<file path="src/rtl/idt_cfg_ctrl.sv">
// Serial programmer for the IDT pixel-clock synthesizer: shifts a 24-bit word MSB-first,
// pulses the load strobe, then waits out the PLL lock interval before reporting locked.
module idt_cfg_ctrl #(
    parameter int unsigned CLK_DIV     = 2,
    parameter int unsigned LOCK_CYCLES = 100000,
    parameter bit          AUTO_START  = 1'b1,
    parameter logic [23:0] CFG_DEFAULT = 24'h31149F
) (
    input  logic        osc_clk,
    input  logic        osc_reset,
    input  logic        cfg_valid,
    input  logic [23:0] cfg_data,
    output logic        cfg_ready,
    output logic        idt_sclk,
    output logic        idt_data,
    output logic        idt_strobe,
    output logic        busy,
    output logic        locked
);
    localparam int DW = $clog2(CLK_DIV + 1);
    localparam int LW = $clog2(LOCK_CYCLES + 1);
    localparam logic [DW-1:0] DIV_LOAD  = DW'(CLK_DIV - 1);
    localparam logic [LW-1:0] LOCK_LOAD = LW'(LOCK_CYCLES - 1);

    typedef enum logic [2:0] {IDLE, SHIFT_LO, SHIFT_HI, STROBE, LOCK_WAIT} state_e;

    state_e        state_q, state_d;
    logic [23:0]   shreg_q, shreg_d;
    logic [4:0]    bit_q, bit_d;
    logic [DW-1:0] div_q, div_d;
    logic [LW-1:0] lock_q, lock_d;
    logic          start_q, done_q, done_d, accept;
    logic          sclk_q, sclk_d, data_q, data_d, strobe_q, strobe_d;
    logic          ready_q, ready_d, busy_q, busy_d, locked_q, locked_d;

    always_comb begin
        state_d = state_q;
        shreg_d = shreg_q;
        bit_d   = bit_q;
        div_d   = div_q;
        lock_d  = lock_q;
        done_d  = 1'b0;
        // The auto-start word is taken on the first edge out of reset, while ready is still low.
        accept  = (state_q == IDLE) && (start_q || (cfg_valid && ready_q));
        unique case (state_q)
            IDLE: if (accept) begin
                state_d = SHIFT_LO;
                shreg_d = start_q ? CFG_DEFAULT : cfg_data;
                bit_d   = 5'd23;
                div_d   = DIV_LOAD;
            end
            SHIFT_LO: if (div_q == '0) begin
                state_d = SHIFT_HI;
                div_d   = DIV_LOAD;
            end else div_d = div_q - 1'b1;
            SHIFT_HI: if (div_q == '0) begin
                div_d = DIV_LOAD;
                if (bit_q == 5'd0) state_d = STROBE;
                else begin
                    state_d = SHIFT_LO;
                    shreg_d = {shreg_q[22:0], 1'b0};
                    bit_d   = bit_q - 5'd1;
                end
            end else div_d = div_q - 1'b1;
            STROBE: if (div_q == '0) begin
                state_d = LOCK_WAIT;
                lock_d  = LOCK_LOAD;
            end else div_d = div_q - 1'b1;
            LOCK_WAIT: if (lock_q == '0) begin
                state_d = IDLE;
                done_d  = 1'b1;
            end else lock_d = lock_q - 1'b1;
            default: state_d = IDLE;
        endcase

        // Pins follow the state one edge later; ready/busy/locked react to acceptance at once.
        sclk_d   = (state_q == SHIFT_HI);
        data_d   = ((state_q == SHIFT_LO) || (state_q == SHIFT_HI)) && shreg_q[23];
        strobe_d = (state_q == STROBE);
        ready_d  = (state_q == IDLE) && !accept;
        busy_d   = (state_q != IDLE) || accept;
        locked_d = accept ? 1'b0 : (done_q | locked_q);
    end

    always_ff @(posedge osc_clk) begin
        if (osc_reset) begin
            state_q  <= IDLE;
            shreg_q  <= '0;
            bit_q    <= '0;
            div_q    <= '0;
            lock_q   <= '0;
            start_q  <= AUTO_START;
            done_q   <= 1'b0;
            sclk_q   <= 1'b0;
            data_q   <= 1'b0;
            strobe_q <= 1'b0;
            ready_q  <= 1'b0;
            busy_q   <= 1'b1;
            locked_q <= 1'b0;
        end else begin
            state_q  <= state_d;
            shreg_q  <= shreg_d;
            bit_q    <= bit_d;
            div_q    <= div_d;
            lock_q   <= lock_d;
            start_q  <= 1'b0;
            done_q   <= done_d;
            sclk_q   <= sclk_d;
            data_q   <= data_d;
            strobe_q <= strobe_d;
            ready_q  <= ready_d;
            busy_q   <= busy_d;
            locked_q <= locked_d;
        end
    end

    assign cfg_ready  = ready_q;
    assign idt_sclk   = sclk_q;
    assign idt_data   = data_q;
    assign idt_strobe = strobe_q;
    assign busy       = busy_q;
    assign locked     = locked_q;
endmodule
</file>
<file path="config.mk">
export PLATFORM = asap7
export DESIGN_NAME = idt_cfg_ctrl
export DESIGN_NICKNAME = d
export VERILOG_FILES = /design/src/rtl/idt_cfg_ctrl.sv
export SDC_FILE = /design/constraint.sdc
export NUM_CORES = 1
export LEC_CHECK = 0
export BUFFER_PORTS_ARGS = -buffer_cell BUFx3_ASAP7_75t_R
export CAP_MARGIN = 10
export CORE_MARGIN = 0.5
export CORE_UTILIZATION = 50
export CORNER = WC
export DETAILED_ROUTE_END_ITERATION = 8
export GPL_ROUTABILITY_DRIVEN = 0
export HOLD_SLACK_MARGIN = 12.0
export PLACE_DENSITY = 0.71
export SETUP_SLACK_MARGIN = 30.0
export SKIP_LAST_GASP = 1
export SYNTH_ARGS = -nofsm -noshare
export SYNTH_HDL_FRONTEND = slang
export SYNTH_SLANG_ARGS = --single-unit
</file>
<file path="constraint.sdc">
# times in ps, capacitances in fF
create_clock -name osc_clk -period 510 [get_ports osc_clk]
set_input_delay 25.5 -clock osc_clk [delete_from_list [all_inputs] [get_ports osc_clk]]
set_output_delay 25.5 -clock osc_clk [all_outputs]
set_load 5 [all_outputs]
</file>
==> impl_results.md, run 1 <==
* Status: finished, final reports clean
* # fillers at between 400 and 500
* Full die area at between 100 and 150 um^2
* Antenna viol nets, final at 0
* Maximum vdd drop at 1.937 mV
* Ys Warns at 1
* Initial Util at around 51%
* Worst hold slack at approximately 23 ps
* Syn Nets at between 400 and 500
* Via count at roughly 3400
* RSZ-0062 raised after global routing: false
* Commonest non-fill, non-tap cell in the layout: DFFHQNx1
* Io pins at 33
* Syn Std Cell Area at between 40 and 50 um^2
* WP buf/inv at 0
* Min Tclk post-route at 461.4 ps
* PD cells at roughly 6400 nW/um^2
* Setup crit start kind: flop
* Largest net degree at the start of global routing at between 40 and 50
* Final hold violations at 0
* CP Data Required Time at 600 ps
* Rows at 36
* Num CTS Buffers at 9
* Antenna fix cells at 0
* DRC viols at 0
* Cell variety after synth at 33
* Post-DP HPWL at 533.3 um
* Most frequent cells in the layout: DFFHQNx1 (59), INVx1 (46), AO21x1 (36)
* Dpl cell area at approximately 50 um^2
* Slew HR at around a third
* Tot GR Track Use at roughly 8.8%
* Crit Path Class: flop to flop
* CTS Sinks at between 50 and 60
* Leakage at ~650 nW
* First-pass GRT wire length at 1385 um
* Area growth syn-to-layout at 7.167%
* Crit path max-delay cell type: DFFHQNx1
* Path type of the worst min-delay path: input port to flop
* Setup crit end kind: flop
* Vias/cell at about 7
* Longest Clk Path Bufs at 2
* Setup tns final at 0 ps
* Max_cap viols at 0
* Delay-heaviest family, CP: simple AND/OR/NAND/NOR gates
* Final slew viol count at 0
* Starting DRT DRC Count at between 90 and 100
* Avg WL per Cell at around 1.7 um
* Crit Path Max Fanout at 16
* Top FF cell, synth: DFFHQNx1
* IO Port Bufs at 32
* Clk_skew at between 9 and 10 ps
* Crit path DAT at 552 ps
* Clock Tree Root: BUFx2
* Die height at roughly 11 um
* # nets final at around 430
* Worst-Skew Late Latency at 94 ps
* Total gr overflow at 0
* First-pass detailed-route iteration total at 4
* Area of the core at approximately 95 um^2
* Vias in the first global route at about 3100
* Biggest cell delay along the critical path at 117 ps
* Seq/Total Area, Yosys at roughly 35%
* Final setup vio count at 0
* CTS tree: done
* Mean area per synthesized cell at about 0.12 um^2
* Design Area, Final at about 52 um^2
* Worst-Margin Slew at around 210 ps
* FFs w/ async S/R, synth at 0%
* Final setup margin at roughly 49 ps
* Layout cell share with drive strength beyond 1 at between 30 and 40%
* #FFs+latches synth at slightly below 60
* Htree depth at 3
* Period utilisation layout at 90.47%
* Fmax at 2.167 GHz
* Crit-path cells: AND3x1 -> AND5x2 -> NOR2x2 -> OR3x1 -> OA211x2
* WL final at 820 um
* Syn Inst Count at 398
* Clock transition at path regs at between 40 and 50 ps
* Die width at roughly 11 um
* Pre-CTS setup slack at 46.63 ps
## tightest hold or removal path: stages
cell	delay, ps
BUFx2	23
BUFx3	24
INVx1	11
AO21x1	25
OR3x1	24
NAND2x1	12
## sequential cells by signal (all words and copies together), names as in the netlist
name and count:
shreg_q 24, lock_q 17, div_q 2, state_q 3, locked 1, idt_data 1
idt_sclk 1, bit_q 5, idt_strobe 1, start_q 1, busy 1, cfg_ready 1
done_q 1
## Yosys cell counts, drive strengths merged, types with 2 or more instances
| cell type | number | area (um^2) |
|---|---|---|
| OA21 | 18 | 1.837 |
| NAND2 | 26 | 2.274 |
| OAI21 | 9 | 1.050 |
| AND4 | 10 | 1.021 |
| AO32 | 5 | 0.5832 |
| AOI211 | 5 | 0.8748 |
| AO221 | 3 | 0.4374 |
| NOR3 | 2 | 0.3208 |
| NOR2 | 17 | 1.545 |
| AO21 | 36 | 3.149 |
| OR3 | 29 | 2.552 |
| DFFHQN | 59 | 17.20 |
| BUF | 52 | 4.680 |
| AND2 | 7 | 0.6124 |
| INV | 47 | 2.056 |
| AND3 | 27 | 2.377 |
| AND5 | 7 | 1.166 |
| AOI21 | 5 | 0.5832 |
| OR4 | 3 | 0.3062 |
| XNOR2 | 2 | 0.3208 |
| OA211 | 24 | 2.799 |
## power breakdown
part	switching [W]	internal (W)	leakage, nW	total [W]
combinational	0.0000522	0.0000536	460	0.000106
clock	0.0000396	0.0000485	32.4	0.0000881
sequential	0.0000102	0.000131	160	0.000142
total	0.000102	0.000233	652	0.000336
## final cells by class
type                       instances  area, um^2  share of cell area, %
inverter                          47       2.070                  3.973
tap                               72       2.100                  4.029
sequential                        59       17.20                  33.02
clock inverter                     1      0.1021                 0.1959
clock buffer                      14       1.735                  3.330
timing repair buffer              50       4.214                  8.086
multi-input combinational        240       24.68                  47.37
## through the flow
step | utilization [%] | total power, W | instances
after floorplan | - | 0.0002520 | 398
after global placement | 52.21 | 0.0002501 | 459
after detailed placement | 52.21 | 0.0002505 | 459
after CTS | 54.53 | 0.0003362 | 479
after global routing | 54.85 | 0.0003477 | 483
final | 54.85 | 0.0003361 | 483
## what timing repair did
item,4_1_cts,5_1_grt
gates resized for setup,0,0
setup buffers,0,4
hold buffers,5,0
endpoints found under the setup margin,0,5
endpoints found under the hold margin,16,0
## logic make-up after synthesis
| family | count (synthesis) | share of synthesized area (%) |
|---|---|---|
| flip-flops | 59 | 35.38 |
| buffers and inverters | 99 | 13.85 |
| AND/OR/NAND/NOR | 130 | 25.61 |
| AO/OA/AOI/OAI | 107 | 24.17 |
| XOR/XNOR | 3 | 0.9895 |
## worst paths after layout
path | startpoint | endpoint | slack (ps) | cells after the start
worst max-delay path | lock_q[0] | state_q[1] | 49 | 5
worst min-delay path | cfg_data[0] | shreg_q[0] | 23 | 6
worst max register to register | lock_q[0] | state_q[1] | 49 | 5
worst min register to register | shreg_q[23] | idt_data | 90 | 2
## routing by layer
metal	global-route usage (%)	vias to the layer above	wire length, um
M5	2.046	0	17
M7	0	-	0
M3	17.14	195	402
M6	0	0	0
M2	20.52	1769	320
M1	-	1376	-
M4	3.050	39	80
Power figures use the tool's default switching activity.
==> run 2: changes to the inputs <==
- REMOVE_ABC_BUFFERS: default -> 1
==> impl_results.md, run 2 (synthesis gave the netlist of run 1 again) <==
* Crit Path Class: flop to flop
* Tot GR Track Use at about 8.7%
* Period utilisation layout at between 90 and 100%
* Switch Pwr at around 0.000099 W
* Area growth syn-to-layout at 5.938%
* Final slew viol count at 0
* Clk_skew at slightly above 10 ps
* WL M2 at roughly 360 um
* Final hold violations at 0
* Flop pwr share at 45.2%
* Largest net degree at the start of global routing at between 40 and 50
* First-pass detailed-route iteration total at 3
* Antenna viol nets, final at 0
* Status: finished, final reports clean
* CP Data Required Time at about 590 ps
* CTS tree: done
* Crit path max-delay cell type: DFFHQNx1
* Max_cap viols at 0
* Full die area at ~120 um^2
* Comb pwr share at between 30% and 40%
* Starting DRT DRC Count at 130
* Via count at roughly 3400
* Avg WL per Cell at roughly 1.7 um
* Setup crit end kind: flop
* Top Usage Layer GRT: M2
* Maximum vdd drop at between 1.5 and 2 mV
* Crit Path Max Fanout at 17
* Vias/cell at approximately 7
* Max FFs per register at 24
* Clock share of power at about a fifth
* Top flop regs: shreg_q x24, lock_q x17, bit_q x5
* Worst hold slack at ~25 ps
* M2 Resource Use GR at a little over a fifth
* Longest Clk Path Bufs at 2
* PD cells at around 6000 nW/um^2
* Slew HR at 25.15%
* Final design utilization at a little over half
* Switching part of the total at 31.62%
* Post-CTS setup buffers at 0
* Layout cell share with drive strength beyond 1 at 30.24%
* Total power at ~0.00031 W
* Most frequent cells in the layout: DFFHQNx1 (59), INVx1 (46), AO21x1 (36)
* Crit-path most repeated cell: OA211x2
* Clock Tree Root: BUFx2
* Delay-heaviest family, CP: simple AND/OR/NAND/NOR gates
* WL final at 815 um
* GRT M4 Usage at between 2 and 2.5%
* Initial Util at around half
* Biggest register: shreg_q
* Worst-Skew Late Latency at just over 90 ps
* Vias in the first global route at 3151
* Crit-path cells: AND3x2 -> OA211x2 -> OR3x2 -> OR4x1 -> OA211x2
* M3 WL at 385 um
* Path type of the worst min-delay path: input port to flop
* Int Power at ~0.00021 W
* Leakage at between 600 and 700 nW
* Biggest cell delay along the critical path at roughly 120 ps
* WP buf/inv at 0
* Dpl cell area at around 50 um^2
* Die height at ~11 um
* CTS Sinks at ~60
* CTS resizes at 0
* Rows at 36
* First-pass GRT wire length at 1371 um
* DRC viols at 0
* Setup crit start kind: flop
* M4 WL at 50 um
* # nets final at 433
* Hold_buf cts at 5
* Clock transition at path regs at 43 ps
* Htree depth at 3
* Design Area, Final at 51.51 um^2
* Antenna fix cells at 0
* Post-DP HPWL at roughly 530 um
* Grt M3 use at between 15 and 20%
* RSZ-0062 raised after global routing: false
* Min Tclk post-route at between 400 and 500 ps
* Worst-Margin Slew at 239.5 ps
* Fmax at 2.156 GHz
* Commonest non-fill, non-tap cell in the layout: DFFHQNx1
* Io pins at 33
* Area of the core at 95.00 um^2
* Total gr overflow at 0
* Crit path DAT at about 550 ps
* Die width at between 10 and 15 um
* Final setup vio count at 0
* Num CTS Buffers at 9
* IO Port Bufs at 32
run 2: power by group through the flow:
| stage | Sequential (W) | Combinational (W) | Clock [W] |
|---|---|---|---|
| floorplan | 0.000147 | 0.0000885 | 0 |
| global placement | 0.000146 | 0.000104 | 0 |
| detailed placement | 0.000146 | 0.000105 | 0 |
| CTS | 0.000142 | 0.000106 | 0.0000674 |
| global route | 0.000143 | 0.000111 | 0.0000711 |
| finish | 0.000142 | 0.000105 | 0.0000664 |
run 2: area by class of cell:
cell class                      instances  area (um^2)
Clock buffer                           14        1.239
Sequential cell                        59        17.20
Tap cell                               72        2.100
Timing Repair Buffer                   49        4.141
Multi-Input combinational cell        240        24.68
Inverter                               47        2.070
Clock inverter                          1      0.07290
Fill cell                             538        43.49
run 2: per-stage QoR:
| stage | setup TNS [ps] | cells | setup WS [ps] |
|---|---|---|---|
| 6_report | 0 | 482 | 46.10 |
| 5_1_grt | 0 | 482 | 36.70 |
| 4_1_cts | 0 | 482 | 47.31 |
| 3_5_place_dp | 0 | 462 | 54.19 |
| 3_3_place_gp | 0 | 462 | 58.50 |
| 2_1_floorplan | -2272 | 346 | -89.14 |
run 2: worst paths after layout:
path	from	to	slack [ps]	cells past startpoint
setup / recovery	state_q[0]	bit_q[0]	46	5
hold / removal	cfg_data[0]	shreg_q[0]	25	6
setup reg to reg	state_q[0]	bit_q[0]	46	5
hold reg to reg	bit_q[2]	bit_q[2]	93	1
run 2: layer usage:
layer | part of all wire (%) | vias to the layer above
M1 | - | 1374
M3 | 47 | 142
M2 | 44 | 1814
M4 | 6.1 | 31
M5 | 2.5 | 0
M6 | 0 | 0
M7 | 0 | -
run 2: worst register-to-register path, stage by stage, from the launching register on:
cell,delay [ps]
DFFHQNx1,121
AND3x2,53
OA211x2,70
OR3x2,95
OR4x1,68
OA211x2,54
==> run 3: changes to the inputs <==
- CORE_MARGIN: 0.5 -> 1.5
- CTS_CLUSTER_DIAMETER: default -> 15
==> impl_results.md, run 3 (synthesis gave the netlist of run 1 again) <==
* Hold Crit Endpoint: shreg_q[4]
* Final design utilization at between 50% and 60%
* Design Area, Final at ~53 um^2
* Via count at approximately 3400
* Antenna viol nets, final at 0
* # fillers at about 510
* CTS Sinks at 59
* WL M2 at about 360 um
* # nets final at roughly 440
* Leakage at between 600 and 700 nW
* Final slew viol count at 0
* Clock transition at path regs at approximately 53 ps
* Tot GR Track Use at under 10%
* WL final at about 870 um
* Maximum vdd drop at roughly 2.2 mV
* CTS tree: done
* Die width at 12.86 um
* Largest net degree at the start of global routing at between 40 and 50
* CP Data Required Time at approximately 600 ps
* Antenna fix cells at 0
* Area growth syn-to-layout at 8.516%
* Starting DRT DRC Count at roughly 110
* Fmax at 2.180 GHz
* Crit Path Class: flop to flop
* Reg2reg path depth at 5
* PD cells at 6768 nW/um^2
* Area of the core at around 96 um^2
* Die height at around 13 um
* Worst-Margin Slew at roughly 240 ps
* Slew HR at about a quarter
* Htree depth at 3
* Max_cap viols at 0
* Top flop regs: shreg_q x24, lock_q x17, bit_q x5
* Total gr overflow at 0
* CTS resizes at 0
* Setup crit start kind: flop
* Final setup vio count at 0
* Full die area at 165.4 um^2
* M4 WL at between 60 and 70 um
* Vias in the first global route at about 3200
* First-pass detailed-route iteration total at 4
* Layout cell share with drive strength beyond 1 at between 30% and 40%
* Biggest register: shreg_q
* WHS Path Cells at 4
* Post-DP HPWL at around 580 um
* Num CTS Buffers at 9
* M3 WL at between 400 and 500 um
* Final hold violations at 0
* Crit Path Max Fanout at 16
* R2r startpoint: lock_q[1]
* Initial Util at between 50 and 60%
* Most frequent cells in the layout: DFFHQNx1 (59), INVx1 (46), AO21x1 (36)
* RSZ-0062 raised after global routing: false
* Clk_skew at 9.900 ps
* Register-to-Register Setup Slack at between 50 and 60 ps
* Rows at 36
* Avg WL per Cell at between 1.5 and 2 um
* Clock Tree Root: BUFx2
* Dpl cell area at 50.11 um^2
* Crit path DAT at ~550 ps
* Io pins at 33
* Worst-Skew Late Latency at approximately 96 ps
* Reg-to-reg endpoint: state_q[1]
* Path type of the worst min-delay path: input port to flop
* Commonest non-fill, non-tap cell in the layout: DFFHQNx1
* Period utilisation layout at between 80% and 90%
* Vias/cell at 6.981
* Status: finished, final reports clean
* Min Tclk post-route at 458.8 ps
* Max FFs per register at 24
* Post-CTS setup buffers at 0
* Setup crit end kind: flop
* Hold_buf cts at 5
* Longest Clk Path Bufs at 2
* First-pass GRT wire length at 1427 um
* HP Start: cfg_data[4]
* IO Port Bufs at 32
* DRC viols at 0
[run 3: changes by cell type in the layout (fill, tap and decap cells not counted), moves of 2 or more]
cell,change
BUFx10,+2
BUFx2,+3
BUFx24,+2
BUFx4f,-2
[run 3: final cells by class]
cell class              count  area, um^2  share of cell area [%]
inverters                  47       2.070                   3.924
well taps                  72       2.100                   3.979
multi-input cells         240       24.68                   46.78
repair buffers             52       4.418                   8.372
flip-flops and latches     59       17.20                   32.61
clock buffers              16       2.289                   4.338
[run 3: stage by stage]
stage	hold slack, ps	instances	setup WS [ps]	total power [W]	setup TNS (ps)
final	23.90	486	51.22	0.0003571	0
after global routing	15.42	486	35.22	0.0003685	0
after CTS	21.57	486	55.17	0.0003578	0
after detailed placement	60.13	465	66.58	0.0002536	0
after global placement	59.76	465	68.28	0.0002531	0
after floorplan	9.478	346	-89.14	0.0002352	-2272
[run 3: metal layers]
metal | vias to the layer above | GRT usage (%) | part of all wire [%]
M4 | 30 | 1.877 | 7.0
M5 | 0 | 2.722 | 3.5
M1 | 1381 | - | -
M6 | 0 | 0 | 0
M2 | 1843 | 15.34 | 41
M7 | - | 0 | 0
M3 | 139 | 12.06 | 48
[run 3: where the power goes]
group	leakage (nW)	switching, W	internal [W]
registers	160	0.00000923	0.000131
clock network	42.9	0.0000406	0.0000667
logic	463	0.0000534	0.0000552
[run 3: worst max-delay path by stage]
stage,to,cells after the start,startpoint
final,state_q[1],5,lock_q[1]
after global routing,state_q[1],5,lock_q[1]
after CTS,state_q[1],5,lock_q[9]
after detailed placement,state_q[1],5,lock_q[9]
after global placement,lock_q[12],6,state_q[2]
after floorplan,shreg_q[10],5,state_q[1]
[run 3: worst max-delay path, stage by stage, from the launching register on]
cell	delay (ps)
DFFHQNx1	110
AND3x1	81
AND5x2	89
NOR2x2	61
OR3x1	57
OA211x2	53
